### config.mk
export PLATFORM = asap7
export DESIGN_NAME = rv_mem_arbiter
export DESIGN_NICKNAME = d
export VERILOG_FILES = /design/src/rtl/rv_mem_arbiter.sv
export SDC_FILE = /design/constraint.sdc
export NUM_CORES = 1
export LEC_CHECK = 0
export BUFFER_PORTS_ARGS = -buffer_cell BUFx4_ASAP7_75t_R
export CORE_UTILIZATION = 45
export CORNER = BC
export CTS_BUF_LIST = BUFx4_ASAP7_75t_R BUFx8_ASAP7_75t_R
export CTS_CLUSTER_DIAMETER = 5
export CTS_CLUSTER_SIZE = 10
export DETAILED_ROUTE_END_ITERATION = 8
export GPL_TIMING_DRIVEN = 0
export PLACE_DENSITY_LB_ADDON = 0.05
export RECOVER_POWER = 50
export SLEW_MARGIN = 10
export SYNTH_ARGS = -nofsm -noshare
export SYNTH_HDL_FRONTEND = slang
export SYNTH_SLANG_ARGS = --single-unit
export TNS_END_PERCENT = 1
### constraint.sdc
# times in ps, capacitances in fF
create_clock -name clk -period 530 [get_ports clk]
set_clock_uncertainty 20 [all_clocks]
set_input_delay 106 -clock clk [delete_from_list [all_inputs] [get_ports clk]]
set_output_delay 106 -clock clk [all_outputs]
set_load 5 [all_outputs]
### src/rtl/rv_mem_arbiter.sv
// rv_mem_arbiter: shares one memory bus between instruction fetch (F) and
// the load/store path (D). One transaction at a time: grant, address phase,
// data phase, registered response. D has priority, bounded by a starvation
// counter; fetch flush drops stale fetch responses; a timeout aborts hung
// bus transactions.
module rv_mem_arbiter #(
    parameter int unsigned ADDR_W          = 32,
    parameter int unsigned DATA_W          = 32,
    parameter int unsigned DATA_STARVE_MAX = 4,
    parameter int unsigned TIMEOUT_CYC     = 64
) (
    input  logic              clk,
    input  logic              rst,
    // fetch port
    input  logic              f_req_vld,
    input  logic [ADDR_W-1:0] f_addr,
    output logic              f_req_rdy,
    input  logic              f_flush,
    output logic              f_rsp_vld,
    output logic [DATA_W-1:0] f_rsp_data,
    // load/store port
    input  logic              d_req_vld,
    input  logic [ADDR_W-1:0] d_addr,
    input  logic              d_we,
    input  logic [DATA_W-1:0] d_wdata,
    output logic              d_req_rdy,
    output logic              d_rsp_vld,
    output logic [DATA_W-1:0] d_rsp_data,
    output logic              rsp_err,
    // memory bus
    output logic              mem_addr_vld,
    output logic [ADDR_W-1:0] mem_addr,
    input  logic              mem_addr_rsp,
    output logic              mem_wdata_vld,
    output logic [DATA_W-1:0] mem_wdata,
    input  logic [DATA_W-1:0] mem_rdata,
    input  logic              mem_data_rsp
);

    localparam int unsigned StarveW = $clog2(DATA_STARVE_MAX + 1);
    localparam int unsigned TmoW    = (TIMEOUT_CYC > 1) ? $clog2(TIMEOUT_CYC) : 1;

    localparam logic [StarveW-1:0] StarveMax = StarveW'(DATA_STARVE_MAX);
    localparam logic [StarveW-1:0] StarveOne = StarveW'(1);
    // tmo_q counts busy cycles already spent, so the last allowed one is TIMEOUT_CYC-1
    localparam logic [TmoW-1:0]    TmoLast   = TmoW'(TIMEOUT_CYC - 1);
    localparam logic [TmoW-1:0]    TmoOne    = TmoW'(1);

    typedef enum logic [1:0] {StIdle, StAddr, StData} state_e;
    typedef enum logic {OwnF, OwnD} owner_e;

    state_e              state_q, state_d;
    owner_e              owner_q, owner_d;
    logic [ADDR_W-1:0]   addr_q, addr_d;
    logic                we_q, we_d;
    logic [DATA_W-1:0]   wdata_q, wdata_d;
    logic [StarveW-1:0]  starve_q, starve_d;
    logic [TmoW-1:0]     tmo_q, tmo_d;
    logic                drop_q, drop_d;
    logic                f_rsp_vld_q, f_rsp_vld_d;
    logic                d_rsp_vld_q, d_rsp_vld_d;
    logic [DATA_W-1:0]   rsp_data_q, rsp_data_d;
    logic                rsp_err_q, rsp_err_d;

    logic                tmo_hit;
    logic                drop_now;
    logic                fin;
    logic                fin_err;
    logic [DATA_W-1:0]   fin_data;

    // Next-state, grant and bus-phase outputs
    always_comb begin
        state_d       = state_q;
        owner_d       = owner_q;
        addr_d        = addr_q;
        we_d          = we_q;
        wdata_d       = wdata_q;
        starve_d      = starve_q;
        tmo_d         = '0;
        drop_d        = drop_q;
        f_rsp_vld_d   = 1'b0;
        d_rsp_vld_d   = 1'b0;
        rsp_data_d    = '0;
        rsp_err_d     = 1'b0;
        f_req_rdy     = 1'b0;
        d_req_rdy     = 1'b0;
        mem_addr_vld  = 1'b0;
        mem_wdata_vld = 1'b0;
        fin           = 1'b0;
        fin_err       = 1'b0;
        fin_data      = '0;

        tmo_hit  = (TIMEOUT_CYC != 0) && (tmo_q == TmoLast);
        // A flush in the final busy cycle must still suppress the fetch response
        drop_now = drop_q | (f_flush & (owner_q == OwnF));

        unique case (state_q)
            StIdle: begin
                drop_d    = 1'b0;
                d_req_rdy = !rst && d_req_vld && !(f_req_vld && (starve_q == StarveMax));
                f_req_rdy = !rst && f_req_vld && !f_flush && !d_req_rdy;
                if (d_req_rdy) begin
                    owner_d = OwnD;
                    addr_d  = d_addr;
                    we_d    = d_we;
                    wdata_d = d_wdata;
                    state_d = StAddr;
                    if (f_req_vld) begin
                        if (starve_q != StarveMax) starve_d = starve_q + StarveOne;
                    end else begin
                        starve_d = '0;
                    end
                end else if (f_req_rdy) begin
                    owner_d  = OwnF;
                    addr_d   = f_addr;
                    we_d     = 1'b0;
                    wdata_d  = '0;
                    starve_d = '0;
                    state_d  = StAddr;
                end
            end
            StAddr: begin
                mem_addr_vld  = 1'b1;
                mem_wdata_vld = we_q;
                drop_d        = drop_now;
                if (tmo_hit) begin
                    fin     = 1'b1;
                    fin_err = 1'b1;
                end else begin
                    tmo_d = tmo_q + TmoOne;
                    if (mem_addr_rsp) state_d = StData;
                end
            end
            StData: begin
                drop_d = drop_now;
                // A real completion wins over a timeout landing in the same cycle
                if (mem_data_rsp) begin
                    fin      = 1'b1;
                    fin_data = we_q ? '0 : mem_rdata;
                end else if (tmo_hit) begin
                    fin     = 1'b1;
                    fin_err = 1'b1;
                end else begin
                    tmo_d = tmo_q + TmoOne;
                end
            end
            default: state_d = StIdle;
        endcase

        if (fin) begin
            state_d = StIdle;
            drop_d  = 1'b0;
            if (owner_q == OwnD) begin
                d_rsp_vld_d = 1'b1;
                rsp_data_d  = fin_data;
                rsp_err_d   = fin_err;
            end else if (!drop_now) begin
                f_rsp_vld_d = 1'b1;
                rsp_data_d  = fin_data;
                rsp_err_d   = fin_err;
            end
        end
    end

    // State and response registers with synchronous reset
    always_ff @(posedge clk) begin
        if (rst) begin
            state_q     <= StIdle;
            owner_q     <= OwnF;
            addr_q      <= '0;
            we_q        <= 1'b0;
            wdata_q     <= '0;
            starve_q    <= '0;
            tmo_q       <= '0;
            drop_q      <= 1'b0;
            f_rsp_vld_q <= 1'b0;
            d_rsp_vld_q <= 1'b0;
            rsp_data_q  <= '0;
            rsp_err_q   <= 1'b0;
        end else begin
            state_q     <= state_d;
            owner_q     <= owner_d;
            addr_q      <= addr_d;
            we_q        <= we_d;
            wdata_q     <= wdata_d;
            starve_q    <= starve_d;
            tmo_q       <= tmo_d;
            drop_q      <= drop_d;
            f_rsp_vld_q <= f_rsp_vld_d;
            d_rsp_vld_q <= d_rsp_vld_d;
            rsp_data_q  <= rsp_data_d;
            rsp_err_q   <= rsp_err_d;
        end
    end

    assign mem_addr   = addr_q;
    assign mem_wdata  = wdata_q;
    assign f_rsp_vld  = f_rsp_vld_q;
    assign d_rsp_vld  = d_rsp_vld_q;
    assign f_rsp_data = rsp_data_q;
    assign d_rsp_data = rsp_data_q;
    assign rsp_err    = rsp_err_q;

endmodule
### asap7_excerpts/config.mk
# Excerpt of asap7/config.mk
# The design's config.mk overrides what is set with ?=.
export DONT_USE_CELLS          = *x1p*_ASAP7* *xp*_ASAP7*
export DONT_USE_CELLS          += SDF* ICG*
export IO_PLACER_H             ?= M4
export IO_PLACER_V             ?= M5
export MIN_ROUTING_LAYER       ?= M2
export MIN_CLK_ROUTING_LAYER   ?= M4
export MAX_ROUTING_LAYER       ?= M7
### asap7_excerpts/tech.lef
# Excerpt of asap7/lef/asap7_tech_1x_201209.lef
LAYER M1
  TYPE ROUTING ;
  DIRECTION VERTICAL ;
  PITCH 0.036 ;
  WIDTH 0.018 ;
END M1
LAYER M2
  TYPE ROUTING ;
  DIRECTION HORIZONTAL ;
  WIDTH 0.018 ;
  PITCH 0.045 0.036 ;
END M2
LAYER M3
  TYPE ROUTING ;
  DIRECTION VERTICAL ;
  PITCH 0.036 ;
  WIDTH 0.018 ;
END M3
LAYER M4
  TYPE ROUTING ;
  DIRECTION HORIZONTAL ;
  PITCH 0.048 ;
  WIDTH 0.024 ;
END M4
LAYER M5
  TYPE ROUTING ;
  DIRECTION VERTICAL ;
  PITCH 0.048 ;
  WIDTH 0.024 ;
END M5
LAYER M6
  TYPE ROUTING ;
  DIRECTION HORIZONTAL ;
  PITCH 0.064 ;
  WIDTH 0.032 ;
END M6
LAYER M7
  TYPE ROUTING ;
  DIRECTION VERTICAL ;
  PITCH 0.064 ;
  WIDTH 0.032 ;
  TYPE ROUTING ;
  DIRECTION VERTICAL ;
END M7
# Excerpt of asap7/lef/asap7sc7p5t_28_R_1x_220121a.lef
SITE asap7sc7p5t
  CLASS CORE ;
  SIZE 0.054 BY 0.270 ;
END asap7sc7p5t
### asap7_excerpts/setRC.tcl
# Excerpt of asap7/setRC.tcl
# kohm/um and fF/um, for estimates until the routed wires are extracted.
set_layer_rc -layer M2 -resistance 4.62311E-02 -capacitance 1.84542E-01
set_layer_rc -layer M3 -resistance 3.63251E-02 -capacitance 1.53955E-01
set_layer_rc -layer M4 -resistance 2.03083E-02 -capacitance 1.89434E-01
set_layer_rc -layer M5 -resistance 1.93005E-02 -capacitance 1.71593E-01
set_layer_rc -layer M6 -resistance 1.18619E-02 -capacitance 1.76146E-01
set_layer_rc -layer M7 -resistance 1.25311E-02 -capacitance 1.47030E-01
set_wire_rc -signal -resistance 3.23151E-02 -capacitance 1.73323E-01
set_wire_rc -clock -resistance 5.13971E-02 -capacitance 1.44549E-01
### asap7_excerpts/cells.lib
/* Excerpt of the cell library that the flow read, with its values unchanged. Cells: for some kinds
   of gate, the type with the most total area after synthesis (run 1). It also covers part of the
   worst setup path after synthesis (run 1). Some of that path's arcs have their delay table, in
   full. All files have the units and conditions of the first. Other cells, attributes and tables
   are omitted. */
/* asap7/lib/NLDM/asap7sc7p5t_AO_RVT_FF_nldm_211120.lib.gz */
library (asap7sc7p5t_AO_RVT_FF_nldm_211120) {
  delay_model : table_lookup;
  capacitive_load_unit (1,ff);
  leakage_power_unit : "1pW";
  time_unit : "1ps";
  voltage_unit : "1V";
  nom_temperature : 0;
  nom_voltage : 0.77;
  operating_conditions (PVT_0P77V_0C) {
    process : 1;
    temperature : 0;
    voltage : 0.77;
  }
  cell (AO22x1_ASAP7_75t_R) {
    area : 0.13122;
    leakage_power () {
      value : 71.8776;
    }
    pin (Y) {
      direction : output;
      function : "(A1 * A2) + (B1 * B2)";
    }
    pin (A1) {
      direction : input;
      capacitance : 0.415121;
    }
    pin (A2) {
      direction : input;
      capacitance : 0.451093;
    }
    pin (B1) {
      direction : input;
      capacitance : 0.439486;
    }
    pin (B2) {
      direction : input;
      capacitance : 0.466129;
    }
  }
}
/* asap7/lib/NLDM/asap7sc7p5t_INVBUF_RVT_FF_nldm_220122.lib.gz */
library (asap7sc7p5t_INVBUF_RVT_FF_nldm_211120) {
  lu_table_template (delay_template_7x7_x1) {
    variable_1 : input_net_transition;
    variable_2 : total_output_net_capacitance;
  }
  cell (BUFx2_ASAP7_75t_R) {
    area : 0.0729;
    pin (Y) {
      direction : output;
      function : "A";
      timing () {
        related_pin : "A";
        timing_sense : positive_unate;
        timing_type : combinational;
        cell_rise (delay_template_7x7_x1) {
          index_1 ("5, 10, 20, 40, 80, 160, 320");
          index_2 ("1.44, 2.88, 5.76, 11.52, 23.04, 46.08, 92.16");
          values ( \
            "12.833, 15.1458, 19.2469, 27.0069, 42.2618, 72.6543, 133.354", \
            "14.375, 16.6819, 20.7855, 28.5441, 43.7948, 74.1835, 134.892", \
            "17.1077, 19.4002, 23.4934, 31.2509, 46.5124, 76.8973, 137.61", \
            "20.8177, 23.184, 27.2907, 35.1222, 50.3904, 80.7705, 141.482", \
            "25.6039, 28.1015, 32.3042, 40.0777, 55.4388, 85.8452, 146.558", \
            "31.6728, 34.398, 38.8072, 46.5747, 61.8341, 92.0182, 152.527", \
            "38.4882, 41.6179, 46.4592, 54.3858, 69.8277, 100.137, 160.306" \
          );
        }
      }
    }
    pin (A) {
      direction : input;
      capacitance : 0.577042;
    }
  }
  cell (INVx1_ASAP7_75t_R) {
    area : 0.04374;
    leakage_power () {
      value : 32.6162;
    }
    pin (Y) {
      direction : output;
      function : "!A";
    }
    pin (A) {
      direction : input;
      capacitance : 0.683716;
    }
  }
}
/* asap7/lib/NLDM/asap7sc7p5t_SIMPLE_RVT_FF_nldm_211120.lib.gz */
library (asap7sc7p5t_SIMPLE_RVT_FF_nldm_250407) {
  lu_table_template (delay_template_7x7) {
    variable_1 : input_net_transition;
    variable_2 : total_output_net_capacitance;
  }
  cell (AND2x2_ASAP7_75t_R) {
    area : 0.08748;
    cell_leakage_power : 91.3895;
    leakage_power () {
      value : 91.3895;
    }
    pin (Y) {
      direction : output;
      function : "(A * B)";
    }
    pin (A) {
      direction : input;
      capacitance : 0.565527;
    }
    pin (B) {
      direction : input;
      capacitance : 0.577011;
    }
  }
  cell (NOR2x1_ASAP7_75t_R) {
    area : 0.08748;
    pin (Y) {
      direction : output;
      function : "(!A * !B)";
      timing () {
        related_pin : "B";
        timing_sense : negative_unate;
        timing_type : combinational;
        cell_rise (delay_template_7x7) {
          index_1 ("5, 10, 20, 40, 80, 160, 320");
          index_2 ("0.72, 1.44, 2.88, 5.76, 11.52, 23.04, 46.08");
          values ( \
            "5.97304, 7.93538, 11.7201, 19.1487, 33.8854, 63.3077, 122.093", \
            "7.35075, 9.4301, 13.2457, 20.7021, 35.4657, 64.9064, 123.721", \
            "9.11875, 11.9025, 16.3684, 23.8618, 38.6546, 68.128, 126.977", \
            "11.4874, 15.1058, 20.9371, 30.0901, 45.1159, 74.5354, 133.43", \
            "14.5919, 19.3293, 27.0275, 39.0425, 57.5385, 87.6138, 146.398", \
            "18.7822, 24.9336, 34.8863, 50.7146, 75.1764, 112.421, 172.605", \
            "24.3169, 32.3296, 45.2711, 65.9873, 98.0907, 147.468, 222.148" \
          );
        }
      }
    }
    pin (A) {
      direction : input;
      capacitance : 1.08944;
    }
    pin (B) {
      direction : input;
      capacitance : 1.10419;
    }
  }
  cell (OR3x1_ASAP7_75t_R) {
    area : 0.08748;
    pin (Y) {
      direction : output;
      function : "(A) + (B) + (C)";
      timing () {
        related_pin : "B";
        timing_sense : positive_unate;
        timing_type : combinational;
        cell_fall (delay_template_7x7) {
          index_1 ("5, 10, 20, 40, 80, 160, 320");
          index_2 ("0.72, 1.44, 2.88, 5.76, 11.52, 23.04, 46.08");
          values ( \
            "19.2169, 21.7814, 26.0397, 33.4254, 47.1044, 73.8192, 127.044", \
            "20.2748, 22.8326, 27.0857, 34.4821, 48.1633, 74.8882, 128.115", \
            "22.4748, 25.0305, 29.2927, 36.6892, 50.3726, 77.0935, 130.352", \
            "25.9875, 28.6273, 33.0291, 40.5594, 54.3197, 81.0686, 134.302", \
            "31.447, 34.216, 38.7115, 46.3394, 60.2711, 87.1582, 140.417", \
            "40.3625, 43.3191, 47.9924, 55.8124, 69.782, 96.7108, 150.181", \
            "54.7927, 58.0733, 63.2417, 71.4313, 85.6963, 112.686, 165.906" \
          );
        }
      }
    }
    pin (A) {
      direction : input;
      capacitance : 0.653695;
    }
    pin (B) {
      direction : input;
      capacitance : 0.613187;
    }
    pin (C) {
      direction : input;
      capacitance : 0.646268;
    }
  }
}
/* asap7/lib/NLDM/asap7sc7p5t_SEQ_RVT_FF_nldm_220123.lib */
library (asap7sc7p5t_SEQ_RVT_FF_nldm_220123) {
  cell (DFFHQNx1_ASAP7_75t_R) {
    area : 0.2916;
    leakage_power () {
      value : 150.698;
    }
    pin (QN) {
      direction : output;
      function : "IQN";
    }
    pin (CLK) {
      direction : input;
      capacitance : 0.52201;
    }
    pin (D) {
      direction : input;
      capacitance : 0.62135;
    }
    ff (IQN,IQNN) {
      clocked_on : "CLK";
      next_state : "!D";
    }
  }
}
Word-level counts from Yosys, hierarchy flattened
Cells that the tools add are included.
W data, S select, Z words.
Word-level totals
  register bits after elaboration: 113
  bits of input ports: 136
  output and inout bits: 135
  logic and storage cells: 86
Operators by class
  add/subtract/negate cells: 2
  eq/ne operators: 9
  multiplexer cells: 38
  bitwise operators: 5
  reductions and logical operators: 20
Operators with widths (number)
  $mux W32: 9
  $mux W1: 14
  $mux W3: 4
  $mux W6: 2
  $pmux W6 S2: 1
  $mux W2: 4
  $add A6 B1 Y6 const B: 1
  $eq A6 B6 Y1 const B: 1
  $logic_and A1 B1 Y1: 6
  $ne A3 B3 Y1 const B: 2
  $pmux W1 S2: 3
  $pmux W2 S3: 1
  $reduce_or A2 Y1: 3
  $logic_not A1 Y1: 4
  $ne A2 B2 Y1 const B: 2
  $reduce_and A4 Y1: 1
  $reduce_bool A2 Y1: 2
  $add A3 B1 Y3 const B: 1
  $eq A3 B3 Y1 const B: 1
  $ne A3 B2 Y1 const B: 1
  $not A1 Y1: 3
  $reduce_and A3 Y1: 1
  $reduce_or A3 Y1: 1
  $eq A2 B1 Y1 const B: 1
  5 further kinds: 5

Depth between registers and ports, before layout
Gate-level depths: netlist (run 1).
  word-level depth: 9
  depth in mapped cells: 7
  depth with buffers taken out: 5

Worst setup path after synthesis (run 1)
No wires, ideal clock.
  path kind: input-to-output
  start point: input rst
  end point: output d_req_rdy
  data arrival time: 201.2 ps
  required time: 404.0 ps
  path slack: 202.8 ps
  stages on the path: 4
  buffers on the path: 2
  cells stage by stage: BUFx3 -> OR3x1 -> NOR2x1 -> BUFx2
Between the ends
  longest elaborated chain between the ends: 4
Ends and longest elaborated chain
  start: declaration: RTL line 13  | input logic rst,
  $logic_not A1 Y1: RTL line 100  | d_req_rdy = !rst && d_req_vld && !(f_req_vld && (starve_q == StarveMax));
  $logic_and A1 B1 Y1 (2 in a row): RTL line 100
  $mux W1: RTL line 97  | unique case (state_q)
  end: declaration: RTL line 26  | output logic d_req_rdy,
Every way passes these cells.

Final worst setup path (run 1)
Same ends and word-level chain as after synthesis.

Use of the excerpt's cells after synthesis (run 1)
Instances and area
  DFFHQNx1: number 113, total area 32.951 sq um
  AND2x2: number 70, total area 6.124 sq um
  INVx1: number 110, total area 4.811 sq um
  AO22x1: number 33, total area 4.330 sq um
  BUFx2: number 56, total area 4.082 sq um
  NOR2x1: number 6, total area 0.525 sq um
  OR3x1: number 3, total area 0.262 sq um
  other types (20): number 185, total area 18.721 sq um
  all cells: number 576, total area 71.806 sq um

Cell delays on the worst setup path before layout (run 1)
No wires, ideal clock.
Launch
  path kind: input-to-output
  input arrival: 106.0 ps
Arc by arc
  BUFx3: timing arc A to Y, transitions fall to fall, input slew 0.0 ps, fanout 7, output load 6.26 fF, cell delay 15.3 ps, output arrival 121.3 ps
  OR3x1: timing arc B to Y, transitions fall to fall, input slew 13.5 ps, fanout 3, output load 2.83 fF, cell delay 27.7 ps, output arrival 149.0 ps
  NOR2x1: timing arc B to Y, transitions fall to rise, input slew 18.7 ps, fanout 10, output load 4.92 fF, cell delay 21.3 ps, output arrival 170.3 ps
  BUFx2: timing arc A to Y, transitions rise to rise, input slew 33.0 ps, fanout 10, output load 9.39 fF, cell delay 30.9 ps, output arrival 201.2 ps
At the end point
  data arrival time: 201.2 ps
  required time: 404.0 ps
  path slack: 202.8 ps

==> impl_results.md, run 1 <==
- Layout Cells excl Fill: 969
- Die Y: 14.6 um
- Most common cell in the netlist: DFFHQNx1
- P&R area growth vs syn: 46.6%
- Cell Count Post-Placement: about 940
- Max cap viols: 0
- Port Buf Inserts: around 270
- Final period utilization: 0.692
- Arr. time, crit path: ~240 ps
- Ports: 271
- Crit path max-delay family: buffers and inverters
- Syn_nets: 712
- Syn avg cell area: approximately 0.12 um2
- Final WL: 1680 um
- Synth cell types: 27
- DRC: 0
- Power Density: 7880 nW/um2
- Starting density of the core: 0.460
- Grt total ovfl: 0
- R2R setup slack: 282 ps
- Maximum level of the CTS H-tree: 4
- Post-synthesis register bit count: 113
- Critical-path cell list: BUFx2, OR3x1, NOR2x1, BUFx2, BUFx4
- Unrepaired setup endpoints after global routing: false
- Crit end category: primary output
- CP required: 404 ps
- Status: finished, final reports clean
- # nets final: 1000
- Crit path largest cell delay: 30 ps
- Share of cells above drive strength 1: 0.551
- Final setup TNS: 0 ps
- Worst-Margin Slew: 48.7 ps
- Starting DRT DRC Count: 80
- Ys async rst share: 0
- Main flop type after synthesis: DFFHQNx1
- Cell taking the most area after synthesis: DFFHQNx1
- Root buf cell: BUFx4
- GRT Total Usage: 0.0976
- First-pass GRT wire length: between 2000 and 3000 um
- Commonest cells post-synth: DFFHQNx1, INVx1, AND2x2
- Max Fclk: 2.73 GHz
- Setup-failing EPs final: 0
- Yosys top cell area share: 0.459
- Via count: roughly 5700
- Cell mode on critical path: BUFx2
- Fin. max-slew vios: 0
- Sequential-to-total area share from yosys stat: 0.459
- Startpoint Class: input port
- Crit path time final: 367 ps
- Synth area leaders: DFFHQNx1, AND2x2, INVx1
- Inserted Clock Buffers: 17
- Core footprint: roughly 160 um2
- Clock Path Buffers: 2
- DRT Pass-1 Iters: 3
- Hold Violations, Final: 0
- Final core utilization: 0.674
- YS warnings: 1
- Die span in x: around 15 um
- CP Buf/Inv Count: 3
- Worst skew pair latency: 56 ps
- Reg clk slew, reported paths: 11 ps
- Hold Slack: around 21 ps
- CTS tree: done
- Pin count of the biggest net entering global routing: 17
- Drt via density: 5.85
- HP Class: flop to flop
- Wire per inst: approximately 1.7 um
- VDD IR-drop max: 0.00245 V
- DRT antenna net count: 0
- Clk sinks: 113
- Slew HR: 0.848
- Diode count: 0
- Cells after synthesis: 576
- Cell row count: 46
- CTS resizes: 0
- Worst-path maximum fanout: 10
- Synth Cell Area: 71.8 um2
- Placed wire-length estimate: 1380 um
- P_leak: 70.9 nW
- Number of global-route vias before repair: a little under 6000
- Post-CTS Setup Inserts: 0
- Routability cong.: 0.561
- Slowest-stage cell, CP: OR3x1
- Hold Buf Count CTS: 0
- Area of the die: around 210 um2
- Crit path kind: input port to primary output
## where the power goes
part / internal, W / switching [W] / total, W
Combinational: 0.0000957 / 0.0000764 / 0.000172
Sequential: 0.000345 / 0.00000993 / 0.000355
Clock: 0.000172 / 0.000130 / 0.000302
## final cells by class
type                    count  area [um2]
flip-flops and latches    113        33.0
inverters                 110        4.81
fillers                   915        51.0
repair buffers            269        27.5
clock buffers              21        3.38
clock inverters            11       0.773
multi-input cells         286        28.1
well taps                  92        2.68
plain buffers              67        5.07
## sequential cells by signal, indices dropped and copies added (netlist names)
| signal | flops |
|---|---|
| owner_q | 1 |
| tmo_q | 6 |
| f_rsp_vld | 1 |
| d_rsp_data | 32 |
| drop_q | 1 |
| mem_addr | 32 |
| mem_wdata | 32 |
| rsp_err | 1 |
| starve_q | 3 |
| we_q | 1 |
| state_q | 2 |
| d_rsp_vld | 1 |
## cells by family after synthesis
family                    Yosys count  synth area share
AOI/OAI and AO/OA                 115             0.178
xor gates and xnor gates            1           0.00223
buffers and inverters             177             0.149
DFF                               113             0.459
and+or+nand+nor                   170             0.211
## layout by cell type, fill, tap and decap left out, drive strengths merged
cell type  Yosys  final
AOI21          3      3
OA211         35     35
AND2          70     70
NOR2           6      6
OAI21          5      5
OR4            3      3
NAND2         38     38
AO21          35     35
AND3          42     42
DFFHQN       113    113
OR2            3      3
AO22          33     33
OR5            1      1
OR3            3      3
INV          110    121
XOR2           1      1
AND5           2      2
BUF           67    357
AND4           1      1
NOR3           1      1
OA21           4      4
## worst reg2reg max path, stage by stage (launching register included)
cell      delay (ps)
DFFHQNx1          56
NAND2x2           12
OR4x2             39
OA21x2            16
BUFx2             23
BUFx2             27
BUFx2             25
OA211x2           26
## layer usage
layer	global-route usage	up-vias	routed length (um)
M1	-	2384	-
M2	0.186	2769	590
M3	0.182	374	729
M4	0.0623	143	218
M5	0.0529	0	143
M6	0	0	0
M7	0	-	0
## path summary, 6_finish.rpt
path,startpoint,to,cells after the start
worst max-delay path,rst,d_req_rdy,5
worst min-delay path,owner_q,d_rsp_vld,1
worst max register to register,state_q[1],mem_addr[7],7
worst min register to register,owner_q,d_rsp_vld,1
## stage by stage
step	power, W	setup WS (ps)	cell area [um2]
final	0.000830	163	105
after CTS	0.000840	163	106
after global placement	0.000542	164	102
after detailed placement	0.000543	164	102
after floorplan	0.000470	203	71.8
after global routing	0.000853	155	105
Note: power is estimated with default switching activity, not from simulation.
==> run 2, diff against run 1 <==
CORE_UTILIZATION = 44   (was 45)
clock period = 300 ps   (was 530 ps; I/O delays follow)
==> impl_results.md, run 2 (synthesized netlist as in run 1, its figures left out) <==
- Crit path to: d_req_rdy
- CTS tree: done
- Most frequent cells in the layout: BUFx4, DFFHQNx1, INVx1
- P_leak: 73.4 nW
- Power Density: ~14000 nW/um2
- Arr. time, crit path: 207 ps
- Wire per inst: 1.69 um
- DRT antenna net count: 0
- Cell row count: 47
- Share of cells above drive strength 1: 0.567
- Starting density of the core: 0.444
- Final setup TNS: 0 ps
- Crit end category: primary output
- HP Class: input port to flop
- Via count: 5828
- Area of the die: between 200 and 250 um2
- Port Buf Inserts: about 270
- Ports: 271
- Maximum level of the CTS H-tree: 4
- Setup ws final: 13.2 ps
- GRT Total Usage: 0.0960
- Number of global-route vias before repair: approximately 5900
- Setup-failing EPs final: 0
- Slew HR: 0.854
- Unrepaired setup endpoints after global routing: false
- Clk sinks: 113
- Fin. max-slew vios: 0
- First-pass GRT wire length: 2650 um
- # nets final: ~1000
- P&R area growth vs syn: 50.8%
- Core footprint: about 160 um2
- Clock Path Buffers: 2
- Worst Setup SP: starve_q[2]
- Die Y: 14.8 um
- Starting DRT DRC Count: approximately 120
- Final period utilization: 0.956
- Reg clk slew, reported paths: 11 ps
- Final WL: 1690 um
- Startpoint Class: flop
- Inserted Clock Buffers: 17
- Status: finished, final reports clean
- DRC: 0
- RR Startpoint: state_q[0]
- DRT Pass-1 Iters: 4
- R2R cell count: 7
- Crit path kind: flop to primary output
- Worst-Margin Slew: 46.7 ps
- Worst skew pair latency: 56 ps
- Routability cong.: 0.564
- CP required: around 220 ps
- Worst R2R End: mem_addr[12]
- Max cap viols: 0
- Max Fclk: between 3 and 4 GHz
- Drt via density: approximately 5.8
- Pin count of the biggest net entering global routing: 20
- Crit path time final: 287 ps
- Pre-CTS WS: about 26 ps
- Hold Violations, Final: 0
- Die span in x: 14.8 um
- VDD IR-drop max: 0.00427 V
- Placed wire-length estimate: 1370 um
- Grt total ovfl: 0
- R2R setup slack: 61 ps
- Worst-path maximum fanout: 19
- Diode count: 0
- Root buf cell: BUFx4
- Commonest non-fill, non-tap cell in the layout: BUFx4
==> run 2: critical path, cell delays in order (launching register included) <==
cell	delay (ps)
DFFHQNx1	44
INVx1	10
AND4x1	34
NOR2x2	28
BUFx4	33
==> run 2: report_power, final <==
part	switching, W	internal [W]
Combinational	0.000139	0.000181
Sequential	0.0000168	0.000611
Clock	0.000229	0.000317
==> run 2: how the worst min path moves through the flow <==
stage,from,endpoint,slack (ps),depth (start not counted)
2_1_floorplan,owner_q,d_rsp_vld,21,1
6_report,mem_rdata[28],d_rsp_data[28],3,2
4_1_cts,mem_rdata[1],d_rsp_data[1],0.05,2
3_5_place_dp,owner_q,d_rsp_vld,23,1
3_3_place_gp,owner_q,d_rsp_vld,23,1
5_1_grt,mem_rdata[28],d_rsp_data[28],0.04,2
==> run 2: layout make-up <==
cell class	instances	area (um2)
clock inverters	10	0.729
clock buffers	21	3.53
well taps	94	2.74
flip-flops and latches	113	33.0
fillers	921	53.4
plain buffers	65	5.41
repair buffers	303	30.0
multi-input cells	286	28.1
inverters	110	4.81
==> run 2: stage by stage <==
step           utilization  total power, W  hold slack, ps  std cells  cell area, um2
2_1_floorplan            -        0.000831            20.8        576            71.8
3_3_place_gp         0.631        0.000957            23.1        939             102
3_5_place_dp         0.631        0.000959            22.8        939             102
4_1_cts              0.661         0.00150          0.0550        977             107
5_1_grt              0.670         0.00153          0.0386       1002             108
6_report             0.670         0.00149            3.38       1002             108
==> run 2: timing repair <==
item,in CTS,in global routing
gates resized for setup,2,0
setup buffers,1,1
endpoints found under the setup margin,1,1
endpoints found under the hold margin,7,25
hold buffers,7,25
==> run 2: per-layer routing <==
metal,wire [um],share of wire,GRT usage,vias up
M1,-,-,-,2447
M2,569,0.34,0.184,2845
M3,739,0.44,0.181,382
M4,233,0.14,0.0567,154
M5,151,0.089,0.0525,0
M6,0,0,0,0
M7,0,0,0,-
==> run 3, diff against run 2 <==
ABC_AREA = 1   (was unset)
CORE_UTILIZATION = 45   (was 44)
==> impl_results.md, run 3 <==
- Status: finished, final reports clean
- Startpoint Class: flop
- P_leak: 75.9 nW
- Final WL: ~1800 um
- CTS tree: done
- Commonest non-fill, non-tap cell in the layout: BUFx4
- Wire per inst: 1.55 um
- Cell taking the most area after synthesis: DFFHQNx1
- Die span in x: approximately 16 um
- HP Class: input port to flop
- Routed length on M2: 702 um
- Crit path kind: flop to primary output
- YS warnings: 1
- R2R cell count: 9
- P&R area growth vs syn: 41.0%
- Core footprint: roughly 190 um2
- Max cap viols: 0
- DRT Pass-1 Iters: 2
- Post-synthesis register bit count: 113
- Root buf cell: BUFx4
- Setup-failing EPs final: 0
- Share of cells above drive strength 1: 0.366
- Via count: 6277
- Yosys top cell area share: 0.384
- Pin count of the biggest net entering global routing: 17
- Max layer used: M5
- R2R setup slack: 38 ps
- Starting density of the core: 0.462
- Grt total ovfl: 0
- Synth area leaders: DFFHQNx1, NAND2x1, INVx1
- Worst-Margin Slew: 68.9 ps
- Inserted Clock Buffers: 17
- Final core utilization: 0.651
- Main flop type after synthesis: DFFHQNx1
- Min-delay src: mem_rdata[26]
- Commonest cells post-synth: INVx1, NAND2x1, DFFHQNx1
- Hold endpoint: d_rsp_data[26]
- Area of the die: ~250 um2
- Power Density: 12100 nW/um2
- Most common cell in the netlist: INVx1
- DRC: 0
- CP required: 220 ps
- First-pass GRT wire length: 2850 um
- Routed length on M3: 715 um
- Worst R2R End: mem_wdata[10]
- Ys async rst share: 0
- Starting DRT DRC Count: 79
- VDD IR-drop max: 0.00427 V
- Worst-path maximum fanout: 4
- Max Fclk: 3.48 GHz
- Worst Hold Depth: 3
- Diode count: 0
- Number of global-route vias before repair: slightly above 6000
- Final period utilization: 0.958
- Worst skew pair latency: roughly 56 ps
- Sequential-to-total area share from yosys stat: 0.384
- Ports: 271
- Syn_nets: 895
- # nets final: 1191
- Syn avg cell area: between 0.1 and 0.15 um2
- Filler instances: 1131
- Port Buf Inserts: 269
- M4 WL: 253 um
- Synth cell types: 23
- Fin. max-slew vios: 0
- Most frequent cells in the layout: BUFx4, INVx1, NAND2x1
- Maximum level of the CTS H-tree: 4
- Routability cong.: 0.550
- Clock Path Buffers: 2
- Crit path time final: 287 ps
- Synth Cell Area: around 86 um2
- Placed wire-length estimate: 1480 um
- Hold Violations, Final: 0
- Clk sinks: 113
- Cell row count: 50
- GRT Total Usage: 0.0896
- Unrepaired setup endpoints after global routing: false
- Reg clk slew, reported paths: 12 ps
- Slew HR: 0.785
- Arr. time, crit path: around 210 ps
- Final setup TNS: 0 ps
- Die Y: 15.8 um
- Cells after synthesis: 759
- Crit end category: primary output
- RR Startpoint: starve_q[0]
- DRT antenna net count: 0
- Drt via density: 5.38
run 3: cell types whose count changed in the layout (fill, tap and decap cells not counted), sizes merged, moves of 36 or more:
cell   before  now
NAND2      38  116
AND3       42    6
AND2       70    6
INV       120  223
AOI21       3   73
NOR2        6   78
run 3: layout make-up:
class                           count  area (um2)  area share
Buffer                             66        5.15      0.0426
Clock buffer                       21        3.38      0.0280
Clock inverter                     10       0.758     0.00627
Inverter                          213        9.36      0.0774
Multi-Input combinational cell    366        38.3       0.316
Sequential cell                   113        33.0       0.273
Tap cell                          100        2.92      0.0241
Timing Repair Buffer              278        28.2       0.233
run 3: what timing repair did:
item	in CTS	in global routing
hold endpoints to repair	0	4
endpoints found under the setup margin	2	1
setup buffers	1	4
resized for setup	6	1
cloned	0	0
hold buffers	0	4
run 3: worst max-delay path by stage:
stage	start	endpoint	slack, ps	depth (start not counted)
floorplan	rst	f_req_rdy	37	6
global placement	d_req_vld	d_req_rdy	7	8
detailed placement	d_req_vld	d_req_rdy	6	8
CTS	starve_q[0]	f_req_rdy	1	6
global route	starve_q[2]	d_req_rdy	5	7
finish	starve_q[2]	d_req_rdy	13	7
run 3: metrics by stage:
stage | cells | cell area [um2] | hold slack, ps | power, W | setup WS [ps]
after floorplan | 759 | 85.8 | 15.7 | 0.000824 | 36.7
after global placement | 1128 | 116 | 17.1 | 0.000941 | 6.97
after detailed placement | 1128 | 116 | 16.9 | 0.000941 | 5.64
after CTS | 1159 | 120 | 1.56 | 0.00147 | 1.38
after global routing | 1167 | 121 | 0.142 | 0.00150 | 5.24
final | 1167 | 121 | 3.93 | 0.00146 | 12.7
run 3: per-layer routing:
metal,global-route usage,vias to the layer above
M1,-,2762
M2,0.196,3026
M3,0.151,352
M4,0.0558,137
M5,0.0431,0
M6,0,0
M7,0,-
run 3: kinds of logic (layout without fill, tap and decap cells):
| kind of cell | after synthesis | count (layout) | share of synthesized area |
|---|---|---|---|
| AO/OA/AOI/OAI | 116 | 116 | 0.156 |
| XOR/XNOR | 3 | 3 | 0.00561 |
| buffers and inverters | 280 | 588 | 0.169 |
| flip-flops | 113 | 113 | 0.384 |
| AND/OR/NAND/NOR | 247 | 247 | 0.286 |
run 3: worst max-delay path: stages, from the launching register on:
cell and delay [ps]:
DFFHQNx1 44, INVx2 11, NAND2x1 8, OAI21x1 11, BUFx6f 14, BUFx2 19, NOR2x1 14, BUFx4 27
run 3: where the power goes:
group          total, W  switching (W)  internal, W
Combinational  0.000315       0.000176     0.000140
Sequential     0.000609     0.00000781     0.000601
Clock          0.000540       0.000237     0.000304
